==> src/rtl/sim_pkg.sv <==
// rtl/sim_pkg.sv - shared defaults and helpers for the similarity arbiter
package sim_pkg;

  localparam int SIM_NREQ = 4;
  localparam int SIM_DW   = 8;
  localparam int SIM_LAT  = 3;

  localparam logic [SIM_DW-1:0] SIM_MAX = {SIM_DW{1'b1}};

  // Width of a requester index; never narrower than one bit.
  function automatic int id_width(input int n);
    return (n <= 2) ? 1 : $clog2(n);
  endfunction

endpackage

==> src/rtl/sim_arbiter_if.sv <==
// rtl/sim_arbiter_if.sv - request/response bundle between clients, arbiter and scorer
interface sim_arbiter_if
  import sim_pkg::*;
#(
  parameter int NREQ = SIM_NREQ,
  parameter int DW   = SIM_DW
);

  localparam int IW = id_width(NREQ);

  logic [NREQ-1:0]    req_valid;
  logic [NREQ-1:0]    req_ready;
  logic [NREQ*DW-1:0] req_op1;
  logic [NREQ*DW-1:0] req_op2;
  logic               rsp_valid;
  logic               rsp_ready;
  logic [IW-1:0]      rsp_id;
  logic [DW-1:0]      rsp_res;
  logic               busy;

  // Client / downstream side.
  modport master (
    output req_valid, req_op1, req_op2, rsp_ready,
    input  req_ready, rsp_valid, rsp_id, rsp_res, busy
  );

  // Arbiter side.
  modport slave (
    input  req_valid, req_op1, req_op2, rsp_ready,
    output req_ready, rsp_valid, rsp_id, rsp_res, busy
  );

endinterface

==> src/rtl/sim_arbiter_rr_arbiter.sv <==
// rtl/sim_arbiter_rr_arbiter.sv - round-robin grant with rotating priority pointer
module rr_arbiter
  import sim_pkg::*;
#(
  parameter int NREQ = SIM_NREQ,
  localparam int IW = id_width(NREQ)
)(
  input  logic            clk,
  input  logic            rst,
  input  logic [NREQ-1:0] req,
  input  logic            enable,
  input  logic            advance,
  output logic [NREQ-1:0] grant,
  output logic [IW-1:0]   idx
);

  logic [IW-1:0] ptr;
  logic          found;

  function automatic int slot(input logic [IW-1:0] base, input int k);
    return (int'(base) + k) % NREQ;
  endfunction

  // First requester at or after the pointer wins, searching with wrap-around.
  always_comb begin
    grant = '0;
    idx   = '0;
    found = 1'b0;
    for (int k = 0; k < NREQ; k++) begin
      if (enable && !found && req[slot(ptr, k)]) begin
        found                = 1'b1;
        grant[slot(ptr, k)]  = 1'b1;
        idx                  = IW'(slot(ptr, k));
      end
    end
  end

  // Pointer moves just past the winner only when the grant is actually taken.
  always_ff @(posedge clk or negedge rst) begin
    if (!rst) begin
      ptr <= '0;
    end else if (advance) begin
      ptr <= (int'(idx) == NREQ - 1) ? '0 : idx + IW'(1);
    end
  end

endmodule

==> src/rtl/sim_arbiter.sv <==
// rtl/sim_arbiter.sv - shared similarity datapath with round-robin issue and credited output FIFO
module sim_arbiter
  import sim_pkg::*;
#(
  parameter int NREQ = SIM_NREQ,
  parameter int DW   = SIM_DW,
  parameter int LAT  = SIM_LAT
)(
  input  logic        clk,
  input  logic        rst,
  sim_arbiter_if.slave bus
);

  // FIFO depth covers every op that can be in flight plus one being drained.
  localparam int DEPTH = LAT + 1;
  localparam int IW    = id_width(NREQ);
  localparam int CW    = $clog2(DEPTH + 1);
  localparam int PW    = $clog2(DEPTH);
  localparam logic [DW-1:0] RES_MAX = {DW{1'b1}};

  logic [CW-1:0]   credit;
  logic [CW-1:0]   fifo_count;
  logic [PW-1:0]   wr_ptr;
  logic [PW-1:0]   rd_ptr;
  logic            enable;
  logic            issue;
  logic            pop;
  logic            fifo_empty;
  logic [NREQ-1:0] grant;
  logic [IW-1:0]   gidx;
  logic [DW-1:0]   sel_op1;
  logic [DW-1:0]   sel_op2;

  logic [LAT-1:0]  st_valid;
  logic [IW-1:0]   st_id [LAT];
  logic [DW-1:0]   s1_op1;
  logic [DW-1:0]   s1_op2;
  logic [DW-1:0]   abs_diff;
  logic [DW-1:0]   s1_res;
  logic            wr_en;
  logic [IW-1:0]   wr_id;
  logic [DW-1:0]   wr_res;

  logic [IW-1:0]   mem_id  [DEPTH];
  logic [DW-1:0]   mem_res [DEPTH];
  logic [IW-1:0]   held_id;
  logic [DW-1:0]   held_res;

  function automatic logic [PW-1:0] ptr_inc(input logic [PW-1:0] p);
    return (p == PW'(DEPTH - 1)) ? '0 : p + PW'(1);
  endfunction

  // A full credit pool blocks issue even if a pop frees a slot this cycle.
  assign enable = rst && (credit < CW'(DEPTH));

  rr_arbiter #(.NREQ(NREQ)) u_rr (
    .clk     (clk),
    .rst     (rst),
    .req     (bus.req_valid),
    .enable  (enable),
    .advance (issue),
    .grant   (grant),
    .idx     (gidx)
  );

  assign bus.req_ready = grant;
  assign issue         = |(bus.req_valid & grant);
  assign sel_op1       = bus.req_op1[int'(gidx)*DW +: DW];
  assign sel_op2       = bus.req_op2[int'(gidx)*DW +: DW];

  // Valid/id shift chain plus the stage-1 operand registers.
  always_ff @(posedge clk or negedge rst) begin
    if (!rst) begin
      st_valid <= '0;
      s1_op1   <= '0;
      s1_op2   <= '0;
      for (int i = 0; i < LAT; i++) st_id[i] <= '0;
    end else begin
      st_valid[0] <= issue;
      st_id[0]    <= gidx;
      s1_op1      <= sel_op1;
      s1_op2      <= sel_op2;
      for (int i = 1; i < LAT; i++) begin
        st_valid[i] <= st_valid[i-1];
        st_id[i]    <= st_id[i-1];
      end
    end
  end

  // Absolute difference by unsigned compare, then distance from full scale.
  always_comb begin
    abs_diff = (s1_op1 > s1_op2) ? (s1_op1 - s1_op2) : (s1_op2 - s1_op1);
    s1_res   = RES_MAX - abs_diff;
  end

  generate
    if (LAT > 1) begin : g_res
      logic [DW-1:0] res_q [LAT-1];

      // Result registered at stage 2; later stages only delay it.
      always_ff @(posedge clk or negedge rst) begin
        if (!rst) begin
          for (int i = 0; i < LAT - 1; i++) res_q[i] <= '0;
        end else begin
          res_q[0] <= s1_res;
          for (int i = 1; i < LAT - 1; i++) res_q[i] <= res_q[i-1];
        end
      end

      assign wr_res = res_q[LAT-2];
    end else begin : g_nores
      assign wr_res = s1_res;
    end
  endgenerate

  assign wr_en      = st_valid[LAT-1];
  assign wr_id      = st_id[LAT-1];
  assign fifo_empty = (fifo_count == '0);
  assign pop        = !fifo_empty && bus.rsp_ready;

  // Credit, FIFO pointers/occupancy and the value shown while empty.
  always_ff @(posedge clk or negedge rst) begin
    if (!rst) begin
      credit     <= '0;
      fifo_count <= '0;
      wr_ptr     <= '0;
      rd_ptr     <= '0;
      held_id    <= '0;
      held_res   <= '0;
    end else begin
      credit     <= credit + CW'(issue) - CW'(pop);
      fifo_count <= fifo_count + CW'(wr_en) - CW'(pop);
      if (wr_en) wr_ptr <= ptr_inc(wr_ptr);
      if (pop)   rd_ptr <= ptr_inc(rd_ptr);
      if (!fifo_empty) begin
        held_id  <= mem_id[rd_ptr];
        held_res <= mem_res[rd_ptr];
      end
    end
  end

  // FIFO storage; occupancy alone decides which entries are meaningful.
  always_ff @(posedge clk) begin
    if (wr_en) begin
      mem_id[wr_ptr]  <= wr_id;
      mem_res[wr_ptr] <= wr_res;
    end
  end

  assign bus.rsp_valid = !fifo_empty;
  assign bus.rsp_id    = fifo_empty ? held_id  : mem_id[rd_ptr];
  assign bus.rsp_res   = fifo_empty ? held_res : mem_res[rd_ptr];
  assign bus.busy      = (credit != '0);

endmodule

==> src/flat_wrapper.sv <==
// flat-port wrapper written by rule: the top's interface ports become plain ports
module sim_arbiter_flat import sim_pkg::*;
#(
  parameter int NREQ = SIM_NREQ,
  parameter int DW   = SIM_DW,
  parameter int LAT  = SIM_LAT
)
  (clk, rst, bus_req_valid, bus_req_op1, bus_req_op2, bus_rsp_ready, bus_req_ready, bus_rsp_valid, bus_rsp_id, bus_rsp_res, bus_busy);
  sim_arbiter_if #(.NREQ(NREQ), .DW(DW)) bus_i ();
  input  logic clk;
  input  logic rst;
  input wire logic [$bits(bus_i.req_valid)-1:0] bus_req_valid;
  input wire logic [$bits(bus_i.req_op1)-1:0] bus_req_op1;
  input wire logic [$bits(bus_i.req_op2)-1:0] bus_req_op2;
  input wire logic [$bits(bus_i.rsp_ready)-1:0] bus_rsp_ready;
  output wire logic [$bits(bus_i.req_ready)-1:0] bus_req_ready;
  output wire logic [$bits(bus_i.rsp_valid)-1:0] bus_rsp_valid;
  output wire logic [$bits(bus_i.rsp_id)-1:0] bus_rsp_id;
  output wire logic [$bits(bus_i.rsp_res)-1:0] bus_rsp_res;
  output wire logic [$bits(bus_i.busy)-1:0] bus_busy;
  assign bus_i.req_valid = bus_req_valid;
  assign bus_i.req_op1 = bus_req_op1;
  assign bus_i.req_op2 = bus_req_op2;
  assign bus_i.rsp_ready = bus_rsp_ready;
  assign bus_req_ready = bus_i.req_ready;
  assign bus_rsp_valid = bus_i.rsp_valid;
  assign bus_rsp_id = bus_i.rsp_id;
  assign bus_rsp_res = bus_i.rsp_res;
  assign bus_busy = bus_i.busy;
  sim_arbiter #(.NREQ(NREQ), .DW(DW), .LAT(LAT)) u_core (.clk(clk), .rst(rst), .bus(bus_i));
endmodule
==> config.mk <==
export PLATFORM = asap7
export DESIGN_NAME = sim_arbiter_flat
export DESIGN_NICKNAME = d
export VERILOG_FILES = /design/src/rtl/sim_pkg.sv /design/src/rtl/sim_arbiter_if.sv /design/src/rtl/sim_arbiter_rr_arbiter.sv /design/src/rtl/sim_arbiter.sv /design/src/flat_wrapper.sv
export SDC_FILE = /design/constraint.sdc
export NUM_CORES = 1
export LEC_CHECK = 0
export BUFFER_PORTS_ARGS = -buffer_cell BUFx2_ASAP7_75t_R
export CORE_MARGIN = 1.2
export CORE_UTILIZATION = 47
export CORNER = BC
export DETAILED_ROUTE_END_ITERATION = 6
export PLACE_DENSITY = 0.67
export SYNTH_ARGS = -nofsm -noshare
export SYNTH_HDL_FRONTEND = slang
export SYNTH_SLANG_ARGS = --single-unit
==> constraint.sdc <==
# times in ps, capacitances in fF
create_clock -name clk -period 349 [get_ports clk]
set_clock_uncertainty 5 [all_clocks]
set_input_delay 17.45 -clock clk [delete_from_list [all_inputs] [get_ports clk]]
set_output_delay 17.45 -clock clk [all_outputs]
set_load 1 [all_outputs]
==> results of run 1 <==
## worst max-delay path, cell delays in order (launching register included)
cell	delay [ps]
DFFASRHQNx1	49
BUFx6f	19
INVx4	13
AOI21x1	19
OR2x2	30
OA211x2	32
OAI21x1	14
BUFx6f	21
INVx5	22
AND2x2	21
BUFx2	14
## final cells by class
type	count	area, sq um	share of cell area
inverters	62	2.84	0.0269
clock inverters	5	0.744	0.00704
clock buffers	11	1.06	0.0101
tie cells	63	2.76	0.0261
multi-input cells	394	47.2	0.447
flip-flops and latches	103	35.5	0.336
repair buffers	168	12.6	0.119
well taps	100	2.92	0.0276
## cells in the mapped netlist (6+ instances only)
cell type	number	area, sq um
AND2x2	81	7.09
AND2x4	8	1.17
AND3x1	20	1.75
AO211x2	21	4.90
AO21x1	23	2.01
AOI21x1	52	6.07
BUFx2	24	1.75
DFFASRHQNx1	63	23.9
DFFHQNx1	40	11.7
INVx1	58	2.54
MAJx2	6	0.787
NAND2x1	27	2.36
NOR2x1	12	1.05
OA211x2	41	4.78
OA21x2	15	1.53
OA31x2	17	3.72
OAI21x1	6	0.700
OR3x1	10	0.875
XNOR2x2	22	3.53
## metrics by stage
| stage | cells | setup WS, ps | cell area [sq um] | hold slack, ps |
|---|---|---|---|---|
| after CTS | 904 | 1.86 | 106 | 0.292 |
| final | 906 | 7.27 | 106 | 3.22 |
| after global routing | 906 | 0.540 | 106 | 0.375 |
| after detailed placement | 819 | 14.1 | 98.5 | 26.1 |
| after global placement | 819 | 19.7 | 98.5 | 26.1 |
| after floorplan | 657 | 19.0 | 91.5 | -4.45 |
## how the worst min path moves through the flow
stage	startpoint	end	slack, ps	cells past startpoint
4_1_cts	bus_req_op2[16]	u_core.s1_op2[0]	0.3	4
6_report	bus_req_op1[20]	u_core.s1_op1[4]	3	4
3_5_place_dp	u_core.st_id[3]	u_core.wr_id[1]	26	1
5_1_grt	bus_req_op1[20]	u_core.s1_op1[4]	0.4	4
2_1_floorplan	rst	u_core.credit[0]	-4	0
3_3_place_gp	u_core.st_id[3]	u_core.wr_id[1]	26	1
## what timing repair did
action / CTS / global route
endpoints found under the setup margin: 1 / 1
gates resized for setup: 4 / 1
hold endpoints to repair: 22 / 2
setup buffers: 2 / 1
pin swaps: 0 / 1
hold buffers: 67 / 1
## per-layer routing
layer	global-route usage	routed length (um)
M7	0	0
M2	0.155	580
M5	0.0177	29
M4	0.0348	161
M6	0	0
M3	0.158	792
## where the power goes
group	total [mW]	switching (mW)	internal (mW)	leakage, nW
combinational	2.07	0.931	1.13	42.5
sequential	1.05	0.207	0.846	13.2
clock	0.240	0.158	0.0819	1.20
## state kept, by name, indices dropped and copies added (netlist names), 3 cells and up
name,count
u_core.mem_id,8
u_core.fifo_count,3
u_core.s1_op1,8
u_core.credit,3
u_core.held_res,8
u_core.st_id,4
u_core.wr_res,8
u_core.s1_op2,8
u_core.mem_res,32
u_core.g_res.res_q,8
u_core.st_valid,3
## cells by family (layout without fill, tap and decap cells)
kind of cell               Yosys count  after routing
and+or+nand+nor                    169            169
xor gates and xnor gates            26             26
adders and majority gates            8              8
DFF                                103            103
AOI/OAI and AO/OA                  191            191
other                                1             63
buffers and inverters               97            246
==> results.yml, run 1 <==
status:
  outcome: "finished, final reports clean"
sta:
  min_period_ps: 342
  fmax_ghz: 2.93
  relSlewSlack: 0.468
  worstMarginPinSlew_ps: 170
  grt_setup_unrepaired: "false"
  setup_viol: 0
  drv_slew: 0
  finalHoldViolCount: 0
  tns_ps: 0
  fin_crit_sh: 0.979
floorplanning:
  die_w_um: 16.1
  die_height_um: 16.1
  die-area_sq_um: 261
  coreArea_sq_um: 184
  initial_utilization: 0.481
  pin_count: 87
  rows: 50
run:
  drv_cap: 0
synth:
  syn_inst: 595
  syn_avg_cell_area_sq_um: 0.149
  synthDistinctLibCells: 39
  synth-simple-area-share: 0.174
  synthAdderAreaFrac: 0.0135
  synth_ff_type: "DFFASRHQNx1"
  ys_seq_area_frac: 0.400
  synth_area_sq_um: 88.8
  synthXorXnorAreaFrac: 0.0470
  synth_compound_area_frac: 0.297
  ys_warn_count: 1
  ys_ff_latch: 103
  async_flop_share: 0.612
  synth_comb_area_leader: "compound AO/OA/AOI/OAI gates"
routing:
  via_per_inst: 6.42
  first_pass_iters: 4
  wire_per_inst_um: 1.73
  drcViolationCount: 0
  vias: 5817
  drt-total-wl_um: 1560
  drtAntennaViolNets: 0
  drt_iter0_drc: 116
grt:
  grt_start_max_net_pins: 64
  grtUsageTotal: 0.0752
  grt_pass1_vias: 5837
  grt_first_pass_wirelength_um: 2630
  grt.overflow.total: 0
setup_path:
  cp_data_arrival_time_ps: 319
  reg2reg_depth: 12
  worstSetupEndpointType: "primary output"
  r2r-start: "u_core.u_rr.ptr[0]"
  crit_required_ps: 327
  startpoint: "u_core.u_rr.ptr[0]"
  setup.worst_path.end: "bus_req_ready[1]"
  crit_type: "reg -> out"
  crit_fanout: 33
  critPathLaunchType: "flop"
  r2r_end: "u_core.credit[2]"
  regToRegSetupSlack_ps: 20
power:
  vdd_drop_max_mv: 7.19
  report.power.total_mw: 3.36
  p_leak_nw: 56.9
  pwr_density_cell_mw_per_mm2: 31800
cells_and_area:
  antenna_cells: 0
  final_core_util: 0.573
  fillers: 911
  syn2layout_area_growth_pct: 19.0
  mostFrequentLayoutCell: "BUFx2"
  layout-drive-gt1-share: 0.512
  layout_common_cells: "156 x BUFx2, 81 x AND2x2, 63 x DFFASRHQNx1, 63 x TIEHIx1, 58 x INVx1"
  nets: 874
cts:
  cts_buffer_depth: 2
  clk_pin_slew_worst_paths_ps: 23
  clkLatencyLatePin_ps: 50
  cts.sinks: 103
  cts_tree: "built"
  cts_buffers: 9
  cts_max_level: 3
  cts_root_buf: "BUFx4"
placed_design:
  hpwlAfterDp_um: 1150
  place_congestion: 0.584
  portBuffers: 86
hold_path:
  hold_path_class: "in -> reg"
Note: power is estimated with default switching activity, not from simulation.
==> run 2, diff against run 1 <==
--- a/config.mk
+++ b/config.mk
@@ -11,6 +11,7 @@
 export CORNER = BC
 export DETAILED_ROUTE_END_ITERATION = 6
 export PLACE_DENSITY = 0.67
+export SETUP_SLACK_MARGIN = 20.0
 export SYNTH_ARGS = -nofsm -noshare
 export SYNTH_HDL_FRONTEND = slang
 export SYNTH_SLANG_ARGS = --single-unit
==> run 2 against run 1 <==
Utilization is 0.66 points higher. Worst setup slack better by 25 ps. Critical path depth is 1 higher. Flip-flop and latch count stayed put. Sequential share of layout area is 0.39 points lower. Wire length is 1.4% lower. Die area stayed put. Design area is 1.2% higher. Total power is 3.4% higher. Worst hold slack worse by 0.081 ps. Count of clock-buffer cells in the layout is 3 higher. Combinational power hardly changed. Largest cell class unchanged. Largest power group unchanged.
==> results.yml, run 2 (synthesis results as in run 1) <==
status:
  outcome: "finished, final reports clean"
grt:
  grt.overflow.total: 0
  grtUsageTotal: 0.0744
  grt_pass1_vias: 5714
  grt_start_max_net_pins: 64
  grt_first_pass_wirelength_um: 2630
setup_path:
  regToRegSetupSlack_ps: 33
  r2r_end: "u_core.credit[2]"
  crit_required_ps: 381
  startpoint: "u_core.u_rr.ptr[1]"
  critical_path.cell_chain: "BUFx3 > AO211x2 > AOI221x1 > NAND3x1 > AO211x2 > AND3x1 > INVx2 > AND2x2 > FAx1 > XNOR2x2 > XNOR2x2"
  critPathLaunchType: "flop"
  cp_data_arrival_time_ps: 348
  crit_fanout: 16
  worstSetupEndpointType: "flop"
  critPathSlowestCell: "DFFASRHQNx1"
  reg2reg_depth: 11
  r2r-start: "u_core.u_rr.ptr[1]"
  crit_type: "reg -> reg"
  slowest_delay_ps: 48
floorplanning:
  rows: 50
  die-area_sq_um: 261
  pin_count: 87
  initial_utilization: 0.481
  die_height_um: 16.1
  die_w_um: 16.1
  coreArea_sq_um: 184
cts:
  cts_max_level: 3
  cts_buffer_depth: 2
  cts_buffers: 9
  clk_pin_slew_worst_paths_ps: 23
  cts_root_buf: "BUFx4"
  clkLatencyLatePin_ps: 50
  cts_tree: "built"
  cts.sinks: 103
cells_and_area:
  multi_input_area_sq_um: 47.3
  antenna_cells: 0
  syn2layout_area_growth_pct: 20.4
  mostFrequentLayoutCell: "BUFx2"
  layout_common_cells: "155 x BUFx2, 81 x AND2x2, 63 x DFFASRHQNx1, 63 x TIEHIx1, 57 x INVx1"
  seqCellArea_sq_um: 35.5
  nets: 874
  layout-drive-gt1-share: 0.514
  fillers: 929
  top_register: "u_core.mem_res"
  largest_register_ffs: 32
power:
  swShare: 0.372
  p_leak_nw: 58.4
  power_switching_mw: 1.29
  p_comb_frac: 0.598
  p_int_mw: 2.18
  report.power.total_mw: 3.47
  pwr_density_cell_mw_per_mm2: 32500
  clkPwrFrac: 0.101
  power.share.sequential: 0.301
  vdd_drop_max_mv: 7.42
routing:
  first_pass_iters: 4
  drt-total-wl_um: 1540
  vias: 5800
  drtAntennaViolNets: 0
  drt_iter0_drc: 112
  drcViolationCount: 0
  route.m4.wl_um: 155
  via_per_inst: 6.40
  wire_per_inst_um: 1.70
  drt-m2-wl_um: 573
  wl_m3_um: 790
hold_path:
  whs_path_depth: 4
  hold_path.startpoint: "bus_req_op1[19]"
  hold_path_end: "u_core.s1_op1[3]"
  hold_path_class: "in -> reg"
sta:
  finalHoldViolCount: 0
  drv_slew: 0
  relSlewSlack: 0.538
  tns_ps: 0
  min_period_ps: 316
  fmax_ghz: 3.16
  worstMarginPinSlew_ps: 148
  fin_crit_sh: 0.906
  setup_viol: 0
  grt_setup_unrepaired: "false"
  worst_slack_ps: 32.6
run:
  drv_cap: 0
placed_design:
  portBuffers: 86
  hpwlAfterDp_um: 1160
  dp_slack_ps: 20.5
  place_congestion: 0.557
-- run 2: cell count changes in the layout (fill, tap and decap cells not counted), sizes merged --
cell | before | now
BUF | 179 | 182
INV | 66 | 63
-- run 2: power by group through the flow --
stage | Combinational [mW] | Clock, mW | Sequential, mW
after floorplan | 1.85 | 0 | 1.03
after global routing | 2.17 | 0.368 | 1.06
after global placement | 1.94 | 0 | 1.06
final | 2.08 | 0.352 | 1.04
after CTS | 2.07 | 0.357 | 1.04
after detailed placement | 1.96 | 0 | 1.07
-- run 2: worst max-delay path: cells and delay by family (launching register included) --
| kind | cells | cell delay, ps |
|---|---|---|
| AO/OA/AOI/OAI | 3 | 83 |
| AND/OR/NAND/NOR | 3 | 62 |
| XOR/XNOR | 2 | 49 |
| flip-flops | 1 | 48 |
| buffers and inverters | 2 | 37 |
| adder cells (fa/ha/maj) | 1 | 16 |
-- run 2: metal layers --
metal	part of all wire	GRT usage	up-vias
M1	-	-	2375
M2	0.37	0.153	3159
M3	0.51	0.158	242
M4	0.10	0.0372	24
M5	0.015	0.0134	0
M6	0	0	0
M7	0	0	-
-- run 2: metrics by stage --
stage               instance area, sq um  utilization  hold slack [ps]  std cells
floorplan                           91.5            -            -4.45        657
global placement                    98.4        0.533             26.1        818
detailed placement                  98.4        0.533             26.2        818
CTS                                  106        0.577           0.0239        901
global route                         107        0.580           0.0986        906
finish                               107        0.580             3.14        906
-- run 2: what timing repair did --
| item | 4_1_cts | 5_1_grt |
|---|---|---|
| gates cloned | 1 | 0 |
| endpoints found under the setup margin | 2 | 2 |
| resized for setup | 6 | 3 |
| setup buffers | 2 | 1 |
| endpoints found under the hold margin | 20 | 4 |
| pin swaps | 1 | 4 |
| hold buffers | 64 | 4 |
-- run 2: cell type report --
| cell class | instances | share of cell area |
|---|---|---|
| multi-input cells | 394 | 0.442 |
| flip-flops and latches | 103 | 0.332 |
| repair buffers | 168 | 0.119 |
| well taps | 100 | 0.0273 |
| inverters | 62 | 0.0267 |
| tie cells | 63 | 0.0258 |
| clock buffers | 14 | 0.0226 |
| clock inverters | 2 | 0.00436 |
-- run 2: worst max-delay path by stage --
stage                       endpoint  cells past startpoint
floorplan           u_core.credit[2]                     14
CTS                 bus_req_ready[1]                     11
detailed placement  u_core.credit[2]                     11
global route        u_core.credit[2]                     11
finish              u_core.credit[2]                     11
global placement    u_core.credit[2]                     11
==> run 3, diff against run 2 <==
--- a/config.mk
+++ b/config.mk
@@ -10,6 +10,7 @@
 export CORE_UTILIZATION = 47
 export CORNER = BC
 export DETAILED_ROUTE_END_ITERATION = 6
+export GPL_TIMING_DRIVEN = 0
 export PLACE_DENSITY = 0.67
 export SETUP_SLACK_MARGIN = 20.0
 export SYNTH_ARGS = -nofsm -noshare
==> run 3 against run 2 <==
Worst hold slack improved by 0.32 ps. Design area increased by 1.8%. Sequential power about the same.
==> results.yml, run 3 (synthesis results as in run 1) <==
status:
  outcome: "finished, final reports clean"
routing:
  first_pass_iters: 4
  drt-total-wl_um: 1570
  via_per_inst: 6.34
  drt_iter0_drc: 139
  vias: 5956
  wire_per_inst_um: 1.67
  drtAntennaViolNets: 0
  drcViolationCount: 0
floorplanning:
  rows: 50
  die-area_sq_um: 261
  coreArea_sq_um: 184
  die_height_um: 16.1
  initial_utilization: 0.481
  pin_count: 87
  die_w_um: 16.1
sta:
  worst_slack_ps: 28.4
  drv_slew: 0
  tns_ps: 0
  worstMarginPinSlew_ps: 155
  grt_setup_unrepaired: "true"
  fin_crit_sh: 0.919
  relSlewSlack: 0.516
  fmax_ghz: 3.12
  min_period_ps: 321
  finalHoldViolCount: 0
  setup_viol: 0
power:
  power.share.sequential: 0.293
  p_comb_frac: 0.642
  vdd_drop_max_mv: 6.73
  pwr_density_cell_mw_per_mm2: 32300
  clkPwrFrac: 0.065
  p_int_mw: 2.20
  swShare: 0.374
  p_leak_nw: 60.0
  report.power.total_mw: 3.51
  power_switching_mw: 1.31
cells_and_area:
  top_register: "u_core.mem_res"
  syn2layout_area_growth_pct: 22.5
  antenna_cells: 0
  layout_common_cells: "175 x BUFx2, 80 x AND2x2, 63 x DFFASRHQNx1, 63 x TIEHIx1, 57 x INVx1"
  layout-drive-gt1-share: 0.535
  fillers: 943
  nets: 908
  mostFrequentLayoutCell: "BUFx2"
  final_core_util: 0.590
  largest_register_ffs: 32
grt:
  grtUsageTotal: 0.0743
  grt.overflow.total: 0
  grt_start_max_net_pins: 54
  grt_first_pass_wirelength_um: 2610
  grt_pass1_vias: 5762
setup_path:
  cp_data_arrival_time_ps: 353
  crit_type: "reg -> reg"
  crit_fanout: 4
  crit_required_ps: 382
  regToRegSetupSlack_ps: 28
  critPathLaunchType: "flop"
  worstSetupEndpointType: "flop"
cts:
  cts_root_buf: "BUFx4"
  cts_buffer_depth: 2
  clk_pin_slew_worst_paths_ps: 21
  cts_tree: "built"
  clkLatencyLatePin_ps: 49
  cts.sinks: 103
  cts_buffers: 9
  cts_max_level: 3
placed_design:
  dp_slack_ps: -66.6
  hpwlAfterDp_um: 1240
  portBuffers: 86
  place_congestion: 0.573
run:
  drv_cap: 0
hold_path:
  hold_path_class: "in -> reg"
## run 3: cell types whose count changed in the layout (fill, tap and decap cells not counted), moves of 2 or more
cell / previous run / this run
BUFx3: 10 / 22
BUFx2: 155 / 175
INVx4: 1 / 3
BUFx24: 3 / 0
BUFx6f: 1 / 8
## run 3: worst paths after layout
path	cells after the start	endpoint	start
max in group asynchronous	5	u_core.held_res[6]	rst
worst min-delay path	4	u_core.s1_op1[4]	bus_req_op1[20]
worst max register to register	14	u_core.credit[2]	u_core.u_rr.ptr[0]
worst max-delay path	14	u_core.credit[2]	u_core.u_rr.ptr[0]
min in group asynchronous	4	u_core.fifo_count[0]	rst
worst min register to register	1	u_core.wr_id[0]	u_core.st_id[2]
## run 3: power by group through the flow
stage	Clock (mW)	Sequential [mW]	Combinational, mW
after floorplan	0	1.03	1.85
after global placement	0	1.04	2.06
after detailed placement	0	1.05	2.09
after CTS	0.233	1.03	2.18
after global routing	0.246	1.05	2.35
final	0.228	1.03	2.25
## run 3: area by class of cell
type                       count  area (sq um)  share of cell area
buffer                        35          3.30              0.0303
inverter                      62          2.87              0.0264
tap                          100          2.92              0.0268
timing repair buffer         167          12.5               0.115
tie                           63          2.76              0.0253
multi-input combinational    394          47.4               0.435
sequential                   103          35.5               0.327
clock inverter                 1        0.0729            0.000670
clock buffer                  15          1.44              0.0133
## run 3: stage by stage
step	instances	instance area, sq um	hold slack, ps
5_1_grt	940	109	0.445
2_1_floorplan	657	91.5	-4.45
3_3_place_gp	843	101	26.0
3_5_place_dp	843	101	26.1
6_report	940	109	3.45
4_1_cts	917	107	0.0579
## run 3: worst max-delay path, stage by stage (launching register included)
cell and delay [ps]:
DFFASRHQNx1 48, BUFx3 16, BUFx3 14, AND2x2 18
AO21x2 16, AOI21x1 13, OA211x2 32, BUFx6f 13
OAI21x1 18, AND3x4 26, INVx4 6, AND2x4 14
FAx1 17, XNOR2x2 30, XNOR2x2 20
## run 3: routing by layer
layer  up-vias  GRT usage  wire length [um]  share of wire
M7           -          0                 0              0
M4          27     0.0309               147          0.094
M3         251      0.159               811           0.52
M1        2443          -                 -              -
M5           0     0.0208                33          0.021
M6           0          0                 0              0
M2        3235      0.150               579           0.37
## run 3: repair_timing
item | in CTS | in global routing
setup buffers | 4 | 14
pin swaps | 2 | 13
hold endpoints to repair | 82 | 9
setup endpoints to repair | 3 | 2
resized for setup | 3 | 8
cloned | 0 | 1
hold buffers | 54 | 8
